==> config.mk <==
export PLATFORM = ihp-sg13g2
export DESIGN_NAME = fetch_sequencer
export DESIGN_NICKNAME = d
export VERILOG_FILES = /design/src/rtl/fetch_pkg.sv /design/src/rtl/pc_range_chk.sv /design/src/rtl/fetch_sequencer.sv
export SDC_FILE = /design/constraint.sdc
export NUM_CORES = 1
export LEC_CHECK = 0
export ABC_AREA = 0
export BUFFER_PORTS_ARGS = -buffer_cell sg13g2_buf_2
export CAP_MARGIN = 20
export CORE_MARGIN = 22
export CORE_UTILIZATION = 51
export DETAILED_ROUTE_END_ITERATION = 16
export HOLD_SLACK_MARGIN = 0.12
export PLACE_DENSITY = 0.77
export SYNTH_ARGS = -nofsm -noshare
export SYNTH_HDL_FRONTEND = slang
export SYNTH_SLANG_ARGS = --single-unit
==> constraint.sdc <==
create_clock -name clk -period 2.8 [get_ports clk]
set_clock_uncertainty 0.15 [all_clocks]
set_input_delay 0.14 -clock clk [delete_from_list [all_inputs] [get_ports clk]]
set_output_delay 0.14 -clock clk [all_outputs]
set_load 0.005 [all_outputs]
==> src/rtl/fetch_pkg.sv <==
// rtl/fetch_pkg.sv - shared types, constants and range check for the instruction fetch sequencer
package fetch_pkg;

    typedef enum logic [1:0] {
        RUN   = 2'd0,
        HALT  = 2'd1,
        FAULT = 2'd2
    } fetch_state_t;

    localparam logic [31:0] NOP_INSTR  = 32'h8b1f03ff;
    localparam logic [31:0] HALT_INSTR = 32'hb400001f;
    localparam int          IMEM_WORDS = 128;

    // Word aligned and inside the imem window of 2**aw words.
    function automatic logic in_range(input logic [63:0] pc, input int aw);
        return (pc[1:0] == 2'b00) && ((pc >> (aw + 2)) == 64'd0);
    endfunction

endpackage

==> src/rtl/pc_range_chk.sv <==
// rtl/pc_range_chk.sv - combinational alignment and imem-window check for a byte PC
module pc_range_chk
    import fetch_pkg::*;
#(
    parameter int PCW = 64,
    parameter int AW  = 7
) (
    input  logic [PCW-1:0] addr,
    output logic           ok
);

    assign ok = in_range(64'(addr), AW);

endmodule

==> src/rtl/fetch_sequencer.sv <==
// rtl/fetch_sequencer.sv - LEGv8 fetch controller: owns the PC, drives imem, fills IF/ID
// Handles stall, branch redirect, halt on CBZ XZR,#0 and sticky PC range faults.
module fetch_sequencer
    import fetch_pkg::*;
#(
    parameter int N   = 32,
    parameter int AW  = 7,
    parameter int PCW = 64
) (
    input  logic           clk,
    input  logic           reset,
    output logic [AW-1:0]  imem_addr,
    input  logic [N-1:0]   imem_q,
    input  logic           stall,
    input  logic           branch_taken,
    input  logic [PCW-1:0] branch_target,
    output logic [PCW-1:0] if_pc,
    output logic [N-1:0]   if_instr,
    output logic           if_valid,
    output logic           halted,
    output logic           fault,
    output logic [31:0]    fetch_count
);

    fetch_state_t   state, state_n;
    logic [PCW-1:0] pc, pc_n, pc_next4, if_pc_n;
    logic [N-1:0]   if_instr_n;
    logic           if_valid_n, halted_n, fault_n;
    logic [31:0]    count_n;
    logic           target_ok, next4_ok;

    assign pc_next4  = pc + PCW'(4);
    assign imem_addr = pc[AW+1:2];

    pc_range_chk #(.PCW(PCW), .AW(AW)) u_target_chk (
        .addr (branch_target),
        .ok   (target_ok)
    );

    pc_range_chk #(.PCW(PCW), .AW(AW)) u_next4_chk (
        .addr (pc_next4),
        .ok   (next4_ok)
    );

    always_comb begin
        state_n    = state;
        pc_n       = pc;
        if_pc_n    = if_pc;
        if_instr_n = if_instr;
        if_valid_n = if_valid;
        halted_n   = halted;
        fault_n    = fault;
        count_n    = fetch_count;

        if (state == FAULT) begin
            if_valid_n = 1'b0;
            if_instr_n = N'(NOP_INSTR);
        end else if (branch_taken) begin
            // A redirect squashes whatever is in IF/ID but leaves if_pc alone.
            if_valid_n = 1'b0;
            if_instr_n = N'(NOP_INSTR);
            if (target_ok) begin
                pc_n     = branch_target;
                state_n  = RUN;
                halted_n = 1'b0;
            end else begin
                state_n = FAULT;
                fault_n = 1'b1;
            end
        end else if (stall) begin
            state_n = state;
        end else if (state == RUN) begin
            if_instr_n = imem_q;
            if_pc_n    = pc;
            if_valid_n = 1'b1;
            count_n    = fetch_count + 32'd1;
            pc_n       = pc_next4;
            if (imem_q == N'(HALT_INSTR)) begin
                state_n  = HALT;
                halted_n = 1'b1;
            end else if (!next4_ok) begin
                state_n = FAULT;
                fault_n = 1'b1;
            end
        end else begin
            if_valid_n = 1'b0;
            if_instr_n = N'(NOP_INSTR);
        end
    end

    always_ff @(posedge clk or negedge reset) begin
        if (!reset) begin
            state       <= RUN;
            pc          <= '0;
            if_pc       <= '0;
            if_instr    <= N'(NOP_INSTR);
            if_valid    <= 1'b0;
            halted      <= 1'b0;
            fault       <= 1'b0;
            fetch_count <= '0;
        end else begin
            state       <= state_n;
            pc          <= pc_n;
            if_pc       <= if_pc_n;
            if_instr    <= if_instr_n;
            if_valid    <= if_valid_n;
            halted      <= halted_n;
            fault       <= fault_n;
            fetch_count <= count_n;
        end
    end

endmodule
# Word level (Yosys, flattened, before mapping)
# Cells that the tools add are included.
# Widths: inputs -> output; s select.
[word_totals]
ff_bits = 197
in_bits = 100
output_inout_bits = 138
elab_cells = 65
[op_classes]
addsub = 2
eq_ne = 9
muxes = 29
bitwise = 3
reduce_logical = 14
[ops]
columns = ["operator", "count"]
rows = [
  ["$mux 64", 4],
  ["$logic_not 64->1", 2],
  ["$mux 32", 4],
  ["$add 64x3->64 const B", 1],
  ["$add 32x1->32 const B", 1],
  ["$eq 32x32->1 const B", 1],
  ["$mux 1", 15],
  ["$mux 2", 6],
  ["$reduce_and 4->1", 3],
  ["$logic_not 2->1", 3],
  ["$ne 2x2->1 const B", 3],
  ["$reduce_and 6->1", 1],
  ["$reduce_and 5->1", 1],
  ["$ne 2x1->1 const B", 2],
  ["$reduce_bool 2->1", 2],
  ["$ne 3x1->1 const B", 1],
  ["$ne 3x2->1 const B", 1],
  ["$not 1->1", 3],
  ["$eq 2x2->1 const B", 1],
  ["$logic_and 1x1->1", 2],
]

# Depth between registers and ports, before layout
# Gate-level depths: netlist of the first run.
[depth]
word_depth = 8
ltp_mapped = 14
depth_no_buf = 9

# Cells and area by module
# A second synthesis of the first run with hierarchy kept.
[unflattened]
cells_unflattened = 1213
hier_area_um2 = 20186.5
[by_module_without_submodules]
columns = ["mod", "instances", "cells_each", "area_each_um2", "seq_area_each_um2"]
rows = [
  ["fetch_sequencer", 1, 1173, 19591.4, 9650.8],
  ["pc_range_chk", 2, 20, 297.6, 0.0],
]

# Worst setup path after synthesis of the first run
# Ideal clock, no wire load.
[synth_path]
path_type = "register -> register"
from = "reg pc[5]"
to = "reg fault"
setup_ns = 0.122
arrival_ns = 1.774
t_required_ns = 2.528
setup_slack_ns = 0.753
stages_incl_launch_ff = 13
n_path_buf = 3
synth_period_minus_slack_ns = 2.047
cell_sequence = "dfrbpq_1 -> buf_4 -> nand4_1 -> buf_2 -> nor4_2 -> nand4_1 -> or2_1 -> buf_1 -> mux2_1 -> nand4_1 -> nor4_2 -> and3_1 -> o21ai_1"
[synth_via]
elab_chain_cells = 5
[synth_lines]
columns = ["element", "line_no", "source"]
rows = [
  ["start: declaration", "fetch_sequencer.sv:26", "logic [PCW-1:0] pc, pc_n, pc_next4, if_pc_n;"],
  ["start signal: assignment", "fetch_sequencer.sv:103", "pc <= pc_n;"],
  ["$add 64x3->64", "fetch_sequencer.sv:32", "assign pc_next4 = pc + PCW'(4);"],
  ["$logic_not 64->1", "fetch_pkg.sv:16", "return (pc[1:0] == 2'b00) && ((pc >> (aw + 2)) == 64'd0);"],
  ["$logic_and 1x1->1", "fetch_pkg.sv:16", ""],
  ["$ne 2x2->1 (no source line)", "--", ""],
  ["$reduce_and 6->1 (no source line)", "--", ""],
  ["end signal: assignment", "fetch_sequencer.sv:108", "fault <= fault_n;"],
  ["end: declaration", "fetch_sequencer.sv:21", "output logic fault,"],
]
# Every way passes these cells.
# A chain may end at the register's enable or synchronous reset.

# Worst setup path in the final report of the first run
[layout_path]
from = "in branch_target[19]"
to = "reg pc[14]"
[layout_via]
elab_chain_cells = 4
[layout_lines]
columns = ["element", "line_no", "source"]
rows = [
  ["start: declaration", "fetch_sequencer.sv:16", "input logic [PCW-1:0] branch_target,"],
  ["$logic_not 64->1", "fetch_pkg.sv:16", ""],
  ["$logic_and 1x1->1", "fetch_pkg.sv:16", ""],
  ["$ne 2x1->1 (no source line)", "--", ""],
  ["$reduce_and 4->1 (no source line)", "--", ""],
]
# Every way passes these cells.

==> results.md, run 1 <==
- Fin. max-slew vios: 0
- Crit path arrival time: 2690 ps
- Initial drt markers: 760
- Clk slew on worst S/H paths: about 30 ps
- Antenna violations before repair: 0
- Leak: between 900 and 1000 nW
- Max-fanout violation count: 1
- Die X-Extent: 235 um
- GRT overflow: 0
- Critical path peak fanout: 8
- CTS root buf: buf_8
- Critical-path cell list: dlygate4sd3_1 > buf_2 > nor3_1 > dlygate4sd3_1 > nand3_1 > dlygate4sd3_1 > nor4_2 > o21ai_1 > buf_2 > buf_1 > buf_1 > nor3_1 > a21oi_1 > o21ai_1
- Synth top area cells: dfrbpq_1 (52%), o21ai_1 (8.1%), nand2_1 (5.2%)
- Yosys reg bits: 197
- Fin crit period: 2610 ps
- Buffers added on ports: roughly 240
- Routed Antenna Nets: 0
- Top delay family on crit path: buffers and inverters
- First-pass iteration count of the detailed router: 5
- Post-synth top area share: about half
- Hold Path Depth: 2
- Worst-Margin Slew: 710 ps
- Htree depth: 5
- Total power: 9.95 mW
- Worst path buffer plus inverter count: 7
- Diodes inserted: 0
- Mapped Avg Cell Area: 16.1 sq um
- Synthesis Warnings: 1
- Placed cell count: 1380
- Vias per cell: 6.53
- Die area: 55300 sq um
- First-pass GRT wire length: 68.4 mm
- Vias: 9735
- Synth Net Count: 1253
- RR Endpoint: fault
- Fmax: around 0.38 GHz
- All-Layer GR Usage: a little over a tenth
- Initial Util: 51.7%
- Core region area: between 30000 and 40000 sq um
- Worst reg2reg path depth: 11
- Most frequent cells in the layout: buf_2 (241), dfrbpq_1 (197), o21ai_1 (167), nand2_1 (133), buf_1 (103)
- Placement Rows: 50
- Total Wirelength: approximately 45 mm
- Filler cells: 1733
- Max Root-Sink Buffers: 3
- Largest net degree at the start of global routing: 17
- CP Data Required Time: 2880 ps
- Fin cells: 1490
- CP Class: in2reg
- Status: finished, violations left
- Inserted tap cell count: 0
- Post-route setup TNS: 0 ps
- Die Ht: around 240 um
- Num CTS Buffers: approximately 50
- Reg2reg start: pc[4]
- Post-Synthesis Cells: 1153
- Failing checks: max-fanout violations
- Share of layout cells above drive strength 1: 20.3%
- Mapped Area: 18600 sq um
- TritonCTS clock tree: done
- Clock sink total: 197
- Commonest non-fill, non-tap cell in the layout: buf_2
- Slew margin rel.: 71.7%
- Drt drc: 0
- Post-DP HPWL: 33.4 mm
- Crit path top cell by count: dlygate4sd3_1
- Multi-input logic area: between 7000 and 8000 sq um
- Power per Cell Area: roughly 430 nW/um^2
- Hold WC Path Type: reg2reg
- Nets: between 1500 and 2000
- Reg area: 9650 sq um
- Sequential area share after synthesis: 51.8%
- Area Growth Syn to Fin: 23.9%
- Tcrit/Tclk final: 93.3%
- VDD IR max: 7260 uV
- Worst setup SP type: input pin
- R2r setup slk: 260 ps
- Vias in the first global route: 9576
- WL per Instance: 30.0 um
- Top cell type by total area after synthesis: dfrbpq_1
- Max-cap violations: 0
- Slowest stage delay, CP: 430 ps
- Final Hold Fails: 0
- Final setup vio count: 0
- Routability cong.: between 0.5 and 0.6
- RSZ-0062 raised after global routing: false
- CP endpoint kind: register
- Num ports: 238
- Worst-Skew Late Latency: around 380 ps
- Max stage delay cell, worst path: dlygate4sd3_1
- Hold_sp: if_instr[24]
- Hold_ws: around 130 ps
- Hold endpoint: if_instr[24]
- Netlist cell types: 31
-- routing by layer --
layer	routed length (um)	track usage (%)
Metal2	22200	26.7
Metal4	2990	0.790
Metal5	69	0
Metal3	19400	16.3
-- metrics by stage --
step                utilization [%]  setup slack (ps)  cell area (sq um)
floorplan                         -               753              18600
global placement               57.2               373              20600
detailed placement             57.2               342              20600
CTS                            64.0              75.5              23000
global route                   64.0              2.00              23100
finish                         64.0               188              23100
-- final cells by class --
type | instances | share of cell area, %
flip-flops and latches | 197 | 41.9
clock buffers | 49 | 6.52
multi-input cells | 748 | 32.7
repair buffers | 400 | 16.7
inverters | 91 | 2.15
clock inverters | 5 | 0.118
-- registers in the layout, indices dropped and copies added (netlist names) --
| register | count |
|---|---|
| fault | 1 |
| fetch_count | 32 |
| if_instr | 32 |
| state | 2 |
| if_valid | 1 |
| halted | 1 |
| pc | 64 |
| if_pc | 64 |
-- power by group --
group	internal [mW]	switching, mW
clock network	1.70	0.836
logic	0.869	1.06
registers	4.95	0.538
-- synth_stat cells --
cell type	number
a22oi_1	26
o21ai_1	167
or4_1	6
nor2_2	1
buf_2	23
nand2_1	133
xnor2_1	36
or2_1	13
nand3_1	34
buf_4	8
nor2_1	50
buf_1	86
or3_1	2
nand3b_1	3
nor3_1	33
mux2_1	34
and3_1	12
and2_1	12
nor4_2	8
and3_2	1
dfrbpq_1	197
inv_1	91
and4_1	12
nor2b_1	4
nand4_1	39
nor4_1	43
a21oi_1	53
a21o_1	6
nor3_2	2
xor2_1	12
nand2b_1	6
-- worst register-to-register path, stage delays in order, from the launching register on --
cell and delay, ps:
dfrbpq_1 250, nand4_1 320, nor4_2 320, buf_1 200, buf_1 150, nand3_1 140, nor4_1 180, xnor2_1 140
or4_1 230, nor4_2 100, and3_1 170, o21ai_1 70
-- cell families after synthesis --
| logic type | count (synthesis) | share of synthesized area, % |
|---|---|---|
| AND/OR/NAND/NOR | 414 | 20.7 |
| AO/OA/AOI/OAI | 252 | 12.6 |
| buffers and inverters | 208 | 7.76 |
| flip-flops | 197 | 51.8 |
| XOR/XNOR | 48 | 3.74 |
| multiplexers | 34 | 3.31 |
-- repair_timing --
item | in CTS | in global routing
hold buffers | 56 | 0
endpoints found under the setup margin | 0 | 18
setup buffers | 0 | 0
gates resized for setup | 0 | 2
endpoints found under the hold margin | 68 | 0
-- worst max-delay path by stage --
stage | start | endpoint | cells after the start
5_1_grt | branch_target[19] | pc[14] | 14
2_1_floorplan | pc[5] | fault | 12
3_5_place_dp | pc[4] | fault | 11
4_1_cts | branch_target[19] | pc[14] | 14
3_3_place_gp | pc[4] | state[1] | 9
6_report | branch_target[19] | pc[14] | 14
(Power assumes the default switching activity.)
==> run 2, diff against run 1 <==
--- a/config.mk
+++ b/config.mk
@@ -12,2 +12,3 @@
 export CORE_UTILIZATION = 51
+export CTS_CLUSTER_SIZE = 8
 export DETAILED_ROUTE_END_ITERATION = 16
==> constraint.sdc (replaced) <==
create_clock -name clk -period 2.8 [get_ports clk]
set_clock_uncertainty 0.15 [all_clocks]
set_input_delay 0.84 -clock clk [delete_from_list [all_inputs] [get_ports clk]]
set_output_delay 0.84 -clock clk [all_outputs]
set_load 0.005 [all_outputs]
==> results.md, run 2 (same netlist as run 1, synthesis figures left out) <==
- Status: finished, violations left
- Failing checks: max-fanout violations
- Hold WC Path Type: reg2reg
- Fin. max-slew vios: 0
- Setup bufs post-CTS: 0
- Total Wirelength: 41.8 mm
- CP endpoint kind: register
- Max-fanout violation count: 1
- Drt drc: 0
- Core region area: 36000 sq um
- Routability cong.: around 0.6
- Vias: ~9400
- Tcrit/Tclk final: 90.8%
- Worst-Margin Slew: 390 ps
- Worst-Skew Late Latency: 380 ps
- Clock sink total: 197
- Slew margin rel.: 84.4%
- Die Ht: 235 um
- Vias in the first global route: 9248
- All-Layer GR Usage: 9.88%
- Diodes inserted: 0
- Vias per cell: roughly 6.5
- Buffers added on ports: 237
- Worst setup SP type: register
- VDD IR max: 8730 uV
- Die area: approximately 55000 sq um
- Area Growth Syn to Fin: 19.9%
- Initial Util: 51.7%
- Crit path arrival time: 2640 ps
- Largest net degree at the start of global routing: 17
- Design area: 22300 sq um
- CP Data Required Time: 2900 ps
- Routed Antenna Nets: 0
- WL per Instance: 28.7 um
- Post-DP HPWL: around 33 mm
- Worst setup path startpoint: pc[12]
- Max-cap violations: 0
- Final core occ: between 60% and 70%
- First-pass iteration count of the detailed router: 5
- Hold_ws: 124 ps
- CP Class: reg2reg
- Antenna violations before repair: 0
- Placement Rows: 50
- Leak: 996 nW
- Power per Cell Area: 443 nW/um^2
- Post-route setup TNS: 0 ps
- Dpl ws: 38.9 ps
- Commonest non-fill, non-tap cell in the layout: buf_2
- Inserted tap cell count: 0
- Die X-Extent: 235 um
- GRT overflow: 0
- Most frequent cells in the layout: buf_2 (245), dfrbpq_1 (197), o21ai_1 (167), nand2_1 (133), buf_1 (119)
- Max Root-Sink Buffers: 3
- Biggest regs: if_pc: 64 flops, pc: 64 flops
- RSZ-0062 raised after global routing: false
- Share of layout cells above drive strength 1: 21.2%
- Reg2reg start: pc[12]
- Htree depth: 5
- Final WS setup: 259 ps
- Final setup vio count: 0
- First-pass GRT wire length: between 60 and 70 mm
- Hold_sp: fetch_count[31]
- Fmax: just under 0.4 GHz
- CTS Hold Buffers Added: 0
- Nets: 1553
- Num ports: between 200 and 250
- Critical path peak fanout: 8
- Post-cts sizing count: 0
- Initial drt markers: 606
- Num CTS Buffers: 49
- Final Hold Fails: 0
- Cell area after placement: 20800 sq um
- TritonCTS clock tree: done
- Fin crit period: roughly 2500 ps
- CTS root buf: buf_8
- Clk slew on worst S/H paths: 30 ps
-- run 2: final cells by class --
type	count	area [sq um]
Clock buffer	49	1500
Clock inverter	5	27.2
Fill cell	1834	13700
Inverter	91	495
Multi-Input combinational cell	748	7520
Sequential cell	197	9650
Timing Repair Buffer	366	3120
-- run 2: metal layers --
layer,up-vias,wire length [um],GRT usage [%]
Metal2,4360,20800,24.4
Metal1,4712,-,-
Metal3,331,19000,16.0
Metal5,-,0,0
Metal4,0,2010,0.0719
-- run 2: stage by stage --
step / std cells / total power, mW
global route: 1456 / 10.3
global placement: 1402 / 7.32
finish: 1456 / 9.89
floorplan: 1153 / 6.54
CTS: 1456 / 9.93
detailed placement: 1402 / 7.39
-- run 2: critical path, cell delays in order, from the launching register on --
cell and delay (ps):
dfrbpq_1 250, nand4_1 280, nor4_2 260, buf_2 190, buf_1 160, nand3_1 210
nor3_1 210, mux2_1 170, nand4_1 160, nor4_2 120, and3_1 190, o21ai_1 80
-- run 2: final timing paths --
kind                            slack [ps]  cells past startpoint              end
max in group asynchronous             1240                      4   fetch_count[4]
worst min-delay path                   120                      1  fetch_count[31]
worst max register to register         260                     11            fault
worst max-delay path                   260                     11            fault
min in group asynchronous              720                      2           pc[29]
worst min register to register         120                      1  fetch_count[31]
-- run 2: power by group --
group          switching (mW)  internal (mW)  total (mW)
Combinational            1.03          0.835        1.87
Clock                   0.839           1.70        2.54
Sequential              0.540           4.95        5.49
==> run 3, diff against run 2 <==
Clock period 2.8 ns to 3 ns, I/O delays scaled along.
==> results.md, run 3 (same netlist as run 1, synthesis figures left out) <==
- Status: finished, violations left
- Failing checks: max-fanout violations
- CP Data Required Time: 3090 ps
- Multi-input logic area: 7520 sq um
- Nets: around 1500
- Reg area: 9650 sq um
- Initial drt markers: between 600 and 700
- Filler cells: 1846
- Routability cong.: 0.599
- Setup bufs post-CTS: 0
- Max Root-Sink Buffers: 3
- Metal4 wire len: ~2.0 mm
- Die area: 55300 sq um
- Hold WC Path Type: reg2reg
- DR WL Metal3: 18.7 mm
- Fin crit period: around 2700 ps
- Top layer in use: Metal5
- Clock sink total: 197
- Critical path peak fanout: 8
- Cell area after placement: 20600 sq um
- First-pass iteration count of the detailed router: 4
- Final setup vio count: 0
- Inserted tap cell count: 0
- Most frequent cells in the layout: buf_2 (243), dfrbpq_1 (197), o21ai_1 (167), nand2_1 (133), buf_1 (105)
- Num CTS Buffers: between 40 and 50
- Total Wirelength: 41.8 mm
- Max-fanout violation count: 1
- TritonCTS clock tree: done
- Fin. max-slew vios: 0
- Commonest non-fill, non-tap cell in the layout: buf_2
- CP endpoint kind: register
- Drt drc: 0
- First-pass GRT wire length: approximately 64 mm
- Crit path arrival time: 2830 ps
- Antenna violations before repair: 0
- Diodes inserted: 0
- Post-cts sizing count: 0
- Vias: 9186
- Num ports: 238
- Post-DP HPWL: around 33 mm
- Initial Util: 51.7%
- CTS root buf: buf_8
- Area Growth Syn to Fin: 19.1%
- Slew margin rel.: 83.7%
- RR Endpoint: fault
- Vias per cell: 6.38
- DRT Metal2 WL: roughly 21 mm
- Placement Rows: 50
- VDD IR max: 14900 uV
- Total power: 9.23 mW
- Worst-Margin Slew: ~400 ps
- Worst reg2reg path depth: 10
- R2r setup slk: 260 ps
- Leak: ~1000 nW
- RSZ-0062 raised after global routing: false
- Die X-Extent: 235 um
- Worst setup path startpoint: pc[4]
- Buffers added on ports: 237
- Die Ht: 235 um
- Htree depth: 5
- GRT overflow: 0
- Post-route setup TNS: 0 ps
- Share of layout cells above drive strength 1: 21.2%
- Biggest regs: if_pc: 64 flops, pc: 64 flops
- WL per Instance: 29.0 um
- CTS Hold Buffers Added: 0
- Design area: 22200 sq um
- Largest net degree at the start of global routing: 17
- Critical Path End: fault
- Routed Antenna Nets: 0
- Core region area: 36000 sq um
- Final Hold Fails: 0
- All-Layer GR Usage: between 10% and 20%
- Tcrit/Tclk final: 91.2%
- Worst-Skew Late Latency: 380 ps
- Reg2reg start: pc[4]
- Max-cap violations: 0
- Clk slew on worst S/H paths: around 30 ps
- Worst setup SP type: register
- Vias in the first global route: 9186
- Power per Cell Area: 416 nW/um^2
- Fmax: 0.366 GHz
- CP Class: reg2reg
## run 3: changes by cell type in the layout (fill, tap and decap cells not counted), sizes merged
cell / previous run / this run
buf: 415 / 398
## run 3: worst max-delay path, cell delays in order (launching register included)
cell	delay (ps)
dfrbpq_1	250
nand4_1	350
nor4_2	440
buf_1	240
nand4_1	250
mux2_1	190
o21ai_1	120
nand4_1	190
nor4_2	140
and3_1	190
o21ai_1	80
## run 3: stage by stage
step	hold slack, ps	std cells	utilization [%]	setup WS, ps
after CTS	128	1437	61.5	281
after global routing	142	1439	61.6	68.2
final	126	1439	61.6	264
after global placement	121	1383	57.3	98.2
after detailed placement	119	1383	57.3	71.5
after floorplan	113	1153	-	210
## run 3: metal layers
| metal | global-route usage, % | vias up |
|---|---|---|
| Metal3 | 15.7 | 294 |
| Metal2 | 25.2 | 4199 |
| Metal5 | 0 | - |
| Metal1 | - | 4687 |
| Metal4 | 0.160 | 6 |
## run 3: worst min path at each step
stage,from,slack (ps),depth (start not counted),to
final,fetch_count[31],130,1,fetch_count[31]
after global routing,if_instr[3],140,2,if_instr[3]
after CTS,fetch_count[31],130,1,fetch_count[31]
after detailed placement,fetch_count[31],120,1,fetch_count[31]
after global placement,fetch_count[31],120,1,fetch_count[31]
after floorplan,if_instr[0],110,2,if_instr[0]
## run 3: area by class of cell
cell class | instances | share of cell area [%]
inverter | 91 | 2.23
clock buffer | 49 | 6.78
multi-input combinational | 748 | 33.9
timing repair buffer | 349 | 13.4
clock inverter | 5 | 0.123
sequential | 197 | 43.5
## run 3: report_power, final
part           internal (mW)  switching (mW)  total, mW
registers               4.62           0.504       5.12
clock network           1.59           0.799       2.39
logic                  0.769           0.952       1.72
total                   6.97            2.26       9.23
